File: src/rtl/microwave_timer.sv
// Three-digit BCD (M:ST) countdown timer: keypad digits shift in from the right
// while idle, and the count steps down once per prescaled tick while enabled.
module microwave_timer #(
    parameter int TICKS_PER_SEC = 1
) (
    input  logic       clock,
    input  logic       clearn,
    input  logic [3:0] number,
    input  logic       loadn,
    input  logic       enable,
    output logic [3:0] sec_ones,
    output logic [3:0] sec_tens,
    output logic [3:0] mins,
    output logic       zero
);

    localparam int PW = (TICKS_PER_SEC > 1) ? $clog2(TICKS_PER_SEC) : 1;
    localparam logic [PW-1:0] PRESC_LAST = PW'(TICKS_PER_SEC - 1);

    typedef struct packed {
        logic [3:0] m;
        logic [3:0] t;
        logic [3:0] o;
    } digits_t;

    // One-second BCD borrow chain; 0:00 is a fixed point so the count never wraps.
    function automatic digits_t bcd_dec(input digits_t d);
        digits_t r;
        r = d;
        if (d.o != 4'd0) begin
            r.o = d.o - 4'd1;
        end else if (d.t != 4'd0) begin
            r.o = 4'd9;
            r.t = d.t - 4'd1;
        end else if (d.m != 4'd0) begin
            r.o = 4'd9;
            r.t = 4'd5;
            r.m = d.m - 4'd1;
        end
        return r;
    endfunction

    function automatic digits_t shift_in(input digits_t d, input logic [3:0] n);
        digits_t r;
        r.m = d.t;
        r.t = d.o;
        r.o = n;
        return r;
    endfunction

    digits_t        cnt_q;
    digits_t        cnt_d;
    logic [PW-1:0]  presc_q;
    logic [PW-1:0]  presc_d;
    logic           loadn_q;
    logic           load_evt;
    logic           load_ok;
    logic           at_zero;

    assign at_zero  = (cnt_q == '0);
    assign load_evt = ~loadn & loadn_q;
    // Loads are only honoured while idle and only for valid BCD digits.
    assign load_ok  = load_evt & ~enable & (number <= 4'd9);

    always_comb begin
        cnt_d   = cnt_q;
        presc_d = presc_q;
        if (load_ok) begin
            cnt_d = shift_in(cnt_q, number);
        end else if (enable) begin
            if (at_zero) begin
                presc_d = '0;
            end else if (presc_q == PRESC_LAST) begin
                presc_d = '0;
                cnt_d   = bcd_dec(cnt_q);
            end else begin
                presc_d = presc_q + PW'(1);
            end
        end
    end

    always_ff @(posedge clock or negedge clearn) begin
        if (!clearn) begin
            cnt_q   <= '0;
            presc_q <= '0;
            loadn_q <= 1'b1;
        end else begin
            cnt_q   <= cnt_d;
            presc_q <= presc_d;
            loadn_q <= loadn;
        end
    end

    assign mins     = cnt_q.m;
    assign sec_tens = cnt_q.t;
    assign sec_ones = cnt_q.o;
    assign zero     = at_zero;

endmodule

File: config.mk
export PLATFORM = ihp-sg13g2
export DESIGN_NAME = microwave_timer
export DESIGN_NICKNAME = d
export VERILOG_FILES = /design/src/rtl/microwave_timer.sv
export SDC_FILE = /design/constraint.sdc
export NUM_CORES = 1
export LEC_CHECK = 0
export ABC_AREA = 1
export BUFFER_PORTS_ARGS = -buffer_cell sg13g2_buf_2
export CAP_MARGIN = 10
export CORE_AREA = 25 25 88 91
export CTS_CLUSTER_SIZE = 6
export DETAILED_ROUTE_END_ITERATION = 7
export DIE_AREA = 0 0 113 116
export SYNTH_ARGS = -nofsm -noshare
export SYNTH_HDL_FRONTEND = slang
export SYNTH_SLANG_ARGS = --single-unit
File: constraint.sdc
create_clock -name clock -period 1.4 [get_ports clock]
set_clock_uncertainty 0.1 [all_clocks]
set_input_delay 0 -clock clock [delete_from_list [all_inputs] [get_ports clock]]
set_output_delay 0 -clock clock [all_outputs]
set_load 0.01 [all_outputs]
* Yosys cells after proc, flatten, opt, wreduce, memory -nomap -nowiden
Index checks and enable logic that the tools add are counted.
** Storage, ports and cells
- Bits in registers :: 14
- Output and inout port bits :: 13
- Logic and storage cells :: 43
** Operators by class
- Add/sub/neg operators :: 4
- Order comparisons :: 1
- Equality and inequality tests :: 4
- Muxes and demuxes :: 11
- Bitwise gates (word level) :: 6
- Reduce and logical (&&, ||, !) cells :: 12
** Operator list (number)
- $mux W12 :: 5
- $mux W8 :: 2
- $reduce_bool A4 Y1 :: 4
- $logic_not A12 Y1 :: 1
- $sub A4 B1 Y4 const B :: 3
- $mux W4 :: 2
- $reduce_and A6 Y1 :: 1
- $reduce_and A5 Y1 :: 1
- $le A4 B4 Y1 const B :: 1
- $ne A2 B1 Y1 const B :: 2
- $ne A2 B2 Y1 const B :: 2
- $reduce_and A4 Y1 :: 1
- $reduce_bool A2 Y1 :: 2
- $and A1 B1 Y1 :: 3
- $not A1 Y1 :: 3
- $reduce_bool A3 Y1 :: 1
- $mux W1 :: 2
- $reduce_and A2 Y1 :: 1
- $add A1 B1 Y1 const B :: 1

* Logic depth before layout (Yosys ltp)
Gate-level depths: netlist (run 1).
- Depth in word-level cells :: 8
- Mapped depth :: 8

* Worst setup path before layout (run 1)
OpenSTA, ideal clock, no wires.
- Path kind :: register -> register
- From :: register cnt_q (netlist bit sec_tens[0])
- To :: register cnt_q (netlist bit sec_tens[0])
- Setup time :: 0.119 ns
- Arrival time :: 0.841 ns
- Required time :: 1.181 ns
- Slack :: 0.340 ns
- Stages on the path, launching flop included :: 7
- Buffers on the path :: 0
- Cell sequence :: dfrbpq_1 -> nor2_2 -> nand3_1 -> o21ai_1 -> nand2_2 -> nand2_1 -> nand2_1
** On the way
- Longest elaborated chain between the ends :: 7
- Elaborated cells between the ends (all ways) :: 12
- Those cells by class :: 1 x add/sub; 1 x eq/ne; 6 x mux; 4 x reduce/logical
** RTL lines
- from (decl) :: RTL line 51 : digits_t cnt_q;
- from (signal assigned) :: RTL line 88 : cnt_q <= cnt_d;
- $sub A4 B1 Y4 or $reduce_bool A4 Y1 (tied branches) :: RTL line 34, 32
- $mux W8 :: RTL line 32 : end else if (d.t != 4'd0) begin
- $mux W8 :: RTL line 30 : if (d.o != 4'd0) begin
- $mux W12 :: RTL line 73 : end else if (presc_q == PRESC_LAST) begin
- $mux W12 :: RTL line 71 : if (at_zero) begin
- $mux W12 :: RTL line 70 : end else if (enable) begin
- $mux W12 :: RTL line 68 : if (load_ok) begin
Parallel ways exist; a longest one is shown, timed or not. The select of a mux whose other input is x is not followed.
A chain may end at the register's enable or synchronous reset.

* Worst setup path in the final report (run 1)
- From :: input port enable
- To :: register cnt_q (netlist bit mins[0])
** On the way
- Longest elaborated chain between the ends :: 5
- Elaborated cells between the ends (all ways) :: 11
- Those cells by class :: 4 x eq/ne; 1 x mux; 3 x bitwise; 3 x reduce/logical
** RTL lines
- from (decl) :: RTL line 10 : input logic enable,
- $not A1 Y1 :: RTL line 63 : assign load_ok = load_evt & ~enable & (number <= 4'd9);
- $and A1 B1 Y1 (2 in series) :: RTL line 63
- $ne A2 B2 Y1 (no source line) (tied with other cells)
- $reduce_and A6 Y1 (no source line)
Parallel ways exist; a longest one is shown, timed or not.

==> impl_metrics.env, run 1 <==
export IMPL_initialDrtViolationCount=78
export IMPL_synth_warnings=1
export IMPL_gr_usage_all_layers_pct=3.45
export IMPL_slew_viols_final=0
export IMPL_start_kind="input pin"
export IMPL_initial_antenna_violation_count=0
export IMPL_synthCells=123
export IMPL_max_clock_path_buffers=2
export IMPL_worst_slew_margin_rel_pct=89.7
export IMPL_port_buffers=20
export IMPL_synth_top_cells_by_count="44 x sg13g2_nand2_1, 14 x sg13g2_nand3_1, 13 x sg13g2_dfrbpq_1, 12 x sg13g2_inv_1, 9 x sg13g2_o21ai_1"
export IMPL_fraction_of_power_spent_switching_nets_pct=33.5
export IMPL_insertion_delay_ns=0.17
export IMPL_final_hold_violation_count=0
export IMPL_endpoint_kind="flop"
export IMPL_layout_min_cycle_time_ns=1.28
export IMPL_route_detailed_wl_per_inst_um=19.8
export IMPL_clock_tree_root_cell="sg13g2_buf_2"
export IMPL_setup_repair_after_global_routing_missed_its_margin="no"
export IMPL_finalSetupViolCount=0
export IMPL_tap_cells=0
export IMPL_drt_total_wl_mm=3.11
export IMPL_holdWs_ns=0.0296
export IMPL_cts_sink_count=13
export IMPL_worst_slew_pin_tran_ns=0.259
export IMPL_synthesis_area_per_instance_um2=12.7
export IMPL_insertedDiodeCount=0
export IMPL_tritoncts="built"
export IMPL_power_per_cell_area_nw_per_um2=841
export IMPL_hpwl_reported_at_the_end_of_detailed_placement_mm=2.53
export IMPL_globalRouteOverflowTotal=0
export IMPL_power_uw=1590
export IMPL_synth_seq_cells=13
export IMPL_synth_area_top_cells="sg13g2_dfrbpq_1 41%, sg13g2_nand2_1 20%, sg13g2_nand3_1 8.1%"
export IMPL_syn_area_um2=1570
export IMPL_timing_setup_tns_ns=0
export IMPL_hold_path_class="input pin to flop"
export IMPL_htree_levels=1
export IMPL_vdd_ir_drop_worst_mv=8.00
export IMPL_firstDrtPassIters=4
export IMPL_synth_net_count=131
export IMPL_yosys_cell_count_top_type="sg13g2_nand2_1"
export IMPL_synth_largest_area_cell="sg13g2_dfrbpq_1"
export IMPL_synthDistinctLibCells=18
export IMPL_floorplan_die_area_um2=13100
export IMPL_period_share_pct=91.6
export IMPL_floorplan_initialDensity_pct=39.0
export IMPL_avgViaCountPerCell=5.39
export IMPL_power_switching_uw=532
export IMPL_core_area_um2=4010
export IMPL_drv_max_cap_violation_count=0
export IMPL_pwr_share_clk_pct=7.5
export IMPL_maximum_number_of_pins_on_one_net_before_global_route_repair=9
export IMPL_num_vias=847
export IMPL_first_global_vias=853
export IMPL_placement_rows=17
export IMPL_die_width_um=113
export IMPL_drive_gt1_share_pct=21.0
export IMPL_seq_power_share_pct=52.0
export IMPL_nets=166
export IMPL_run_status="complete, no violations"
export IMPL_internal_power_uw=1060
export IMPL_yosys_area_top_type_share_pct=40.7
export IMPL_timing_critical_path_arrival_ns=1.24
export IMPL_pin_count=21
export IMPL_die_height_um=116
export IMPL_cp_required_ns=1.36
export IMPL_static_leakage_power_uw=0.138
export IMPL_drt_drc_violations_left=0
export IMPL_power_combinational_fraction_pct=40.5
export IMPL_place_worst_setup_slack_ns=0.184
export IMPL_global_route_wire_length_before_repair_mm=5.09
export IMPL_antenna_left=0
export IMPL_classification_of_the_worst_setup_path="input pin to flop"
export IMPL_critPathMaxFanout=8
export IMPL_clk_pin_slew_ns=0.08
export IMPL_area_growth_pct=20.9
export IMPL_cts_inserted_buffers=3
export IMPL_postLayoutSetupSlackWorst_ns=0.118
export IMPL_synth_ff_type="sg13g2_dfrbpq_1"
export IMPL_ys_seq_area_share_pct=40.7
export IMPL_gpl_final_weighted_congestion=0.492
export IMPL_max_fanout_violation_count=0
export IMPL_fmaxAchievable_ghz=0.780
[per-layer routing]
layer   GRT usage [%]  wire (um)  up-vias
Metal1              -          -      468
Metal3           5.38       1380       21
Metal5              0          0        -
Metal4          0.527        121        0
Metal2           8.23       1610      358
[metrics by stage]
step / utilization, % / cell area [um2] / std cells
2_1_floorplan: - / 1570 / 123
3_3_place_gp: 43.7 / 1750 / 146
3_5_place_dp: 43.7 / 1750 / 146
4_1_cts: 47.0 / 1880 / 156
5_1_grt: 47.2 / 1890 / 157
6_report: 47.2 / 1890 / 157
[critical path: stages]
cell and delay (ns):
sg13g2_dlygate4sd3_1 0.36, sg13g2_buf_2 0.09, sg13g2_nor3_1 0.16, sg13g2_inv_1 0.09
sg13g2_nor2_2 0.16, sg13g2_buf_2 0.17, sg13g2_nand2_1 0.07, sg13g2_o21ai_1 0.05
sg13g2_nand2_1 0.07, sg13g2_nand2_1 0.04
[worst paths after layout]
| check | depth (start not counted) | to | slack [ns] | startpoint |
|---|---|---|---|---|
| worst min register to register | 2 | mins[3] | 0.23 | mins[3] |
| min in group asynchronous | 2 | sec_ones[2] | 0.31 | clearn |
| max in group asynchronous | 3 | mins[2] | 0.58 | clearn |
| worst min-delay path | 6 | sec_ones[2] | 0.03 | number[3] |
| worst max register to register | 8 | sec_ones[3] | 0.16 | sec_tens[0] |
| worst max-delay path | 10 | mins[0] | 0.12 | enable |
[logic make-up (layout without fill, tap and decap cells)]
logic type             after synthesis  in the layout  share of synthesized area, %
flip-flops                          13             13                          40.7
buffers and inverters               14             48                          6.14
AND/OR/NAND/NOR                     78             78                          41.0
XOR/XNOR                             5              5                          4.63
AO/OA/AOI/OAI                       13             13                          7.53
[state kept, by name, summed over array words and instances (netlist names)]
register  count
loadn_q       1
mins          4
sec_tens      4
sec_ones      4
[repair_timing]
action / 4_1_cts / 5_1_grt
endpoints found under the setup margin: 0 / 5
endpoints found under the hold margin: 10 / 0
gates resized for setup: 0 / 1
hold buffers: 6 / 0
setup buffers: 0 / 1
[cell usage in the layout, fill, tap and decap left out]
| cell type | n |
|---|---|
| sg13g2_nand3b_1 | 1 |
| sg13g2_xnor2_1 | 4 |
| sg13g2_nor3_2 | 1 |
| sg13g2_nand2b_1 | 1 |
| sg13g2_inv_1 | 13 |
| sg13g2_buf_1 | 5 |
| sg13g2_nor2b_1 | 2 |
| sg13g2_nor3_1 | 1 |
| sg13g2_nor2_2 | 4 |
| sg13g2_nand3_1 | 14 |
| sg13g2_xor2_1 | 1 |
| sg13g2_dfrbpq_1 | 13 |
| sg13g2_nor2_1 | 6 |
| sg13g2_o21ai_1 | 9 |
| sg13g2_nand2_1 | 44 |
| sg13g2_buf_2 | 24 |
| sg13g2_dlygate4sd3_1 | 6 |
| sg13g2_a21oi_1 | 4 |
| sg13g2_nand2_2 | 4 |
[cell type report]
cell class	instances	area, um2
Inverter	12	65.3
Clock buffer	3	27.2
Multi-Input combinational cell	96	833
Timing Repair Buffer	32	325
Fill cell	266	2120
Sequential cell	13	637
Clock inverter	1	5.44
[power by group through the flow]
stage	clock network, uW	registers [uW]	logic [uW]
after global placement	0	834	626
after global routing	148	848	729
final	119	826	645
after detailed placement	0	840	635
after floorplan	0	851	389
after CTS	129	829	648
Note: power is estimated with default switching activity, not from simulation.
==> inputs of run 2 (changes only) <==
==> constraint.sdc (replaced) <==
create_clock -name clock -period 1.4 [get_ports clock]
set_clock_uncertainty 0.1 [all_clocks]
set_input_delay 0.14 -clock clock [delete_from_list [all_inputs] [get_ports clock]]
set_output_delay 0.14 -clock clock [all_outputs]
set_load 0.01 [all_outputs]
==> impl_metrics.env, run 2 (synthesized netlist as in run 1, its figures left out) <==
export IMPL_endpoint_kind="flop"
export IMPL_metal2Wirelength_mm=1.66
export IMPL_cp_required_ns=1.39
export IMPL_vdd_ir_drop_worst_mv=6.47
export IMPL_max_clock_path_buffers=2
export IMPL_core_area_um2=4010
export IMPL_initial_antenna_violation_count=0
export IMPL_hold_path_class="input pin to asynchronous set/reset pin"
export IMPL_timing_critical_path_arrival_ns=1.28
export IMPL_static_leakage_power_uw=0.141
export IMPL_globalRouteOverflowTotal=0
export IMPL_floorplan_initialDensity_pct=39.0
export IMPL_global_route_wire_length_before_repair_mm=5.10
export IMPL_drt_drc_violations_left=0
export IMPL_final_cell_mix="44 x sg13g2_nand2_1, 23 x sg13g2_buf_2, 14 x sg13g2_nand3_1"
export IMPL_route_detailed_wl_per_inst_um=20.0
export IMPL_clock_tree_root_cell="sg13g2_buf_2"
export IMPL_firstDrtPassIters=4
export IMPL_drive_gt1_share_pct=21.3
export IMPL_slew_viols_final=0
export IMPL_final_cell_count_no_fill=155
export IMPL_tritoncts="built"
export IMPL_layout_cells_most_common="sg13g2_nand2_1"
export IMPL_insertion_delay_ns=0.19
export IMPL_drt_total_wl_mm=3.10
export IMPL_avgViaCountPerCell=5.46
export IMPL_first_global_vias=841
export IMPL_nets=164
export IMPL_period_share_pct=92.7
export IMPL_clk_pin_slew_ns=0.09
export IMPL_final_hold_violation_count=0
export IMPL_ff2ff_path_depth=7
export IMPL_die_height_um=116
export IMPL_critPathMaxFanout=6
export IMPL_pin_count=21
export IMPL_initialDrtViolationCount=99
export IMPL_max_fanout_violation_count=0
export IMPL_metal3_wirelength_mm=1.38
export IMPL_setup_repair_after_global_routing_missed_its_margin="no"
export IMPL_gpl_final_weighted_congestion=0.491
export IMPL_maximum_number_of_pins_on_one_net_before_global_route_repair=9
export IMPL_power_per_cell_area_nw_per_um2=871
export IMPL_fmaxAchievable_ghz=0.771
export IMPL_fin_util_pct=45.7
export IMPL_port_buffers=20
export IMPL_dp_cells=148
export IMPL_finalSetupViolCount=0
export IMPL_drv_max_cap_violation_count=0
export IMPL_routed_wl_metal4_um=59
export IMPL_placement_rows=17
export IMPL_insertedDiodeCount=0
export IMPL_run_status="complete, no violations"
export IMPL_floorplan_die_area_um2=13100
export IMPL_worst_slew_pin_tran_ns=0.295
export IMPL_die_width_um=113
export IMPL_gr_usage_all_layers_pct=3.48
export IMPL_antenna_left=0
export IMPL_worst_slew_margin_rel_pct=88.2
export IMPL_cts_inserted_buffers=3
export IMPL_area_growth_pct=17.0
export IMPL_num_vias=847
export IMPL_htree_levels=1
export IMPL_cts_sink_count=13
export IMPL_layout_min_cycle_time_ns=1.30
export IMPL_tap_cells=0
export IMPL_timing_setup_tns_ns=0
export IMPL_classification_of_the_worst_setup_path="flop to flop"
export IMPL_hpwl_reported_at_the_end_of_detailed_placement_mm=2.57
export IMPL_start_kind="flop"
[run 2: cell type report]
type,count,area (um2)
Clock buffer,3,27.2
Clock inverter,1,5.44
Fill cell,267,2180
Inverter,12,65.3
Multi-Input combinational cell,96,833
Sequential cell,13,639
Timing Repair Buffer,30,263
[run 2: repair_timing]
item | 4_1_cts | 5_1_grt
resized for setup | 0 | 1
hold endpoints to repair | 1 | 0
hold buffers | 1 | 0
setup buffers | 0 | 2
endpoints found under the setup margin | 0 | 7
[run 2: per-stage QoR]
step,setup WS [ns],hold WS (ns),area (um2),total power [uW]
after detailed placement,0.146,0.160,1770,1480
after floorplan,0.340,0.0908,1570,1240
after CTS,0.0673,0.0764,1820,1610
final,0.103,0.0770,1830,1600
after global placement,0.191,0.159,1770,1460
after global routing,0.00278,0.0702,1830,1730
[run 2: where the power goes]
group	total [uW]	switching [uW]	internal [uW]
Combinational	640	339	301
Clock	129	83.8	45.5
Sequential	826	115	712
[run 2: final timing paths]
| kind | startpoint | end | slack, ns |
|---|---|---|---|
| max | sec_tens[0] | sec_tens[3] | 0.10 |
| min | clearn | loadn_q | 0.08 |
| max reg2reg | sec_tens[0] | sec_tens[3] | 0.10 |
| min reg2reg | mins[3] | mins[3] | 0.23 |
| max in group asynchronous | clearn | mins[1] | 0.81 |
| min in group clock | number[2] | sec_ones[2] | 0.12 |
[run 2: worst max-delay path: stages (launching register included)]
cell,delay [ns]
sg13g2_dfrbpq_1,0.25
sg13g2_nor2_2,0.13
sg13g2_nand3_1,0.13
sg13g2_buf_1,0.11
sg13g2_o21ai_1,0.26
sg13g2_nand2_2,0.12
sg13g2_nand2_1,0.06
sg13g2_nand2_1,0.05
[run 2: layer usage]
metal | vias to the layer above | part of all wire (%) | track usage (%)
Metal1 | 468 | - | -
Metal2 | 364 | 54 | 8.97
Metal3 | 15 | 45 | 5.32
Metal4 | 0 | 1.9 | 0
Metal5 | - | 0 | 0
==> inputs of run 3 (changes only) <==
--- a/config.mk
+++ b/config.mk
@@ -8,10 +8,10 @@
 export ABC_AREA = 1
 export BUFFER_PORTS_ARGS = -buffer_cell sg13g2_buf_2
 export CAP_MARGIN = 10
-export CORE_AREA = 25 25 88 91
+export CORE_AREA = 18 18 81 84
 export CTS_CLUSTER_SIZE = 6
 export DETAILED_ROUTE_END_ITERATION = 7
-export DIE_AREA = 0 0 113 116
+export DIE_AREA = 0 0 99 102
 export SYNTH_ARGS = -nofsm -noshare
 export SYNTH_HDL_FRONTEND = slang
 export SYNTH_SLANG_ARGS = --single-unit
==> impl_metrics.env, run 3 (synthesized netlist as in run 1, its figures left out) <==
export IMPL_run_status="complete, no violations"
export IMPL_gr_usage_all_layers_pct=4.42
export IMPL_initial_antenna_violation_count=0
export IMPL_power_switching_uw=530
export IMPL_timing_critical_path_arrival_ns=1.01
export IMPL_power_combinational_fraction_pct=40.2
export IMPL_num_vias=808
export IMPL_setup_repair_after_global_routing_missed_its_margin="no"
export IMPL_drt_drc_violations_left=0
export IMPL_placed_cell_area_um2=1770
export IMPL_hold_path_class="input pin to asynchronous set/reset pin"
export IMPL_vdd_ir_drop_worst_mv=17.1
export IMPL_avgViaCountPerCell=5.28
export IMPL_globalRouteOverflowTotal=0
export IMPL_die_width_um=99
export IMPL_dp_cells=147
export IMPL_tritoncts="built"
export IMPL_insertion_delay_ns=0.18
export IMPL_worst_slew_pin_tran_ns=0.262
export IMPL_start_kind="flop"
export IMPL_cts_inserted_buffers=3
export IMPL_layout_cells_most_common="sg13g2_nand2_1"
export IMPL_critPathSlowestCell="sg13g2_dfrbpq_1"
export IMPL_area_growth_pct=16.9
export IMPL_clk_pin_slew_ns=0.09
export IMPL_tap_cells=0
export IMPL_slowest_delay_ns=0.24
export IMPL_cts_resized=0
export IMPL_global_route_wire_length_before_repair_mm=4.98
export IMPL_antenna_left=0
export IMPL_drt_total_wl_mm=2.99
export IMPL_floorplan_initialDensity_pct=39.0
export IMPL_final_hold_violation_count=0
export IMPL_floorplan_die_area_um2=10100
export IMPL_cts_sink_count=13
export IMPL_hpwl_reported_at_the_end_of_detailed_placement_mm=2.42
export IMPL_drv_max_cap_violation_count=0
export IMPL_route_detailed_wl_per_inst_um=19.5
export IMPL_cp_required_ns=1.16
export IMPL_placement_rows=17
export IMPL_static_leakage_power_uw=0.140
export IMPL_startpoint="sec_tens[0]"
export IMPL_internal_power_uw=1060
export IMPL_finalSetupViolCount=0
export IMPL_drive_gt1_share_pct=22.2
export IMPL_maximum_number_of_pins_on_one_net_before_global_route_repair=9
export IMPL_critPathMaxFanout=6
export IMPL_worstReg2RegStart="sec_tens[0]"
export IMPL_fraction_of_power_spent_switching_nets_pct=33.3
export IMPL_worst_slew_margin_rel_pct=89.6
export IMPL_port_buffers=20
export IMPL_max_clock_path_buffers=2
export IMPL_gpl_final_weighted_congestion=0.474
export IMPL_final_cell_count_no_fill=153
export IMPL_critical_path_reg2reg_endpoint="sec_tens[0]"
export IMPL_r2r_setup_slack_ns=0.17
export IMPL_fmaxAchievable_ghz=0.798
export IMPL_routed_wl_metal4_um=89
export IMPL_ff2ff_path_depth=6
export IMPL_htree_levels=1
export IMPL_nets=162
export IMPL_layout_cell_area_non_filler_um2=1830
export IMPL_classification_of_the_worst_setup_path="flop to primary output"
export IMPL_max_fanout_violation_count=0
export IMPL_metal2Wirelength_mm=1.65
export IMPL_first_global_vias=844
export IMPL_initialDrtViolationCount=94
export IMPL_die_height_um=102
export IMPL_seq_power_share_pct=51.9
export IMPL_core_area_um2=4010
export IMPL_clock_tree_root_cell="sg13g2_buf_2"
export IMPL_pin_count=21
export IMPL_insertedDiodeCount=0
export IMPL_metal3_wirelength_mm=1.25
export IMPL_worstPathCellList="nor2_2, nand3_1, nor2_1, nand2_1, inv_1, buf_2"
export IMPL_holdWs_ns=0.0788
export IMPL_timing_setup_tns_ns=0
export IMPL_final_fill_count=271
export IMPL_power_per_cell_area_nw_per_um2=869
export IMPL_slew_viols_final=0
export IMPL_final_cell_mix="44 x sg13g2_nand2_1, 23 x sg13g2_buf_2, 14 x sg13g2_nand3_1"
export IMPL_pwr_share_clk_pct=7.9
export IMPL_firstDrtPassIters=4
export IMPL_endpoint_kind="primary output"
export IMPL_layout_min_cycle_time_ns=1.25
export IMPL_period_share_pct=89.5
-- run 3: cell types whose count changed in the layout (fill, tap and decap cells not counted), sizes merged --
cell / before / now
buf: 32 / 30
-- run 3: what timing repair did --
item | 4_1_cts | 5_1_grt
setup endpoints to repair | 0 | 2
hold buffers | 1 | 0
setup buffers | 0 | 1
hold endpoints to repair | 1 | 0
-- run 3: per-stage QoR --
stage | total power, uW | setup WS [ns] | util, %
floorplan | 1240 | 0.340 | -
global placement | 1450 | 0.192 | 44.1
CTS | 1590 | 0.123 | 45.3
detailed placement | 1470 | 0.178 | 44.1
global route | 1730 | 0.0103 | 45.7
finish | 1590 | 0.147 | 45.7
-- run 3: worst max path at each step --
stage                              to
after floorplan           sec_tens[0]
after global placement    sec_tens[0]
after detailed placement      mins[2]
after CTS                        zero
after global routing             zero
final                            zero
-- run 3: power by group through the flow --
stage	combinational, uW	clock (uW)	sequential [uW]
floorplan	389	0	851
global placement	616	0	837
detailed placement	625	0	841
CTS	631	133	828
global route	734	148	848
finish	639	126	826
-- run 3: final cells by class --
class | instances | area [um2] | area share (%)
clock inverters | 1 | 5.44 | 0.297
repair buffers | 28 | 263 | 14.4
inverters | 12 | 65.3 | 3.57
clock buffers | 3 | 27.2 | 1.49
flip-flops and latches | 13 | 637 | 34.8
multi-input cells | 96 | 833 | 45.5
-- run 3: per-layer routing --
metal	part of all wire [%]	GRT usage, %
Metal3	42	6.65
Metal2	55	11.5
Metal5	0	0
Metal4	3.0	0
-- run 3: worst max-delay path: cells and delay by family (launching register included) --
kind | cells | cell delay [ns]
and+or+nand+nor | 4 | 0.47
buffers and inverters | 2 | 0.12
DFF | 1 | 0.24
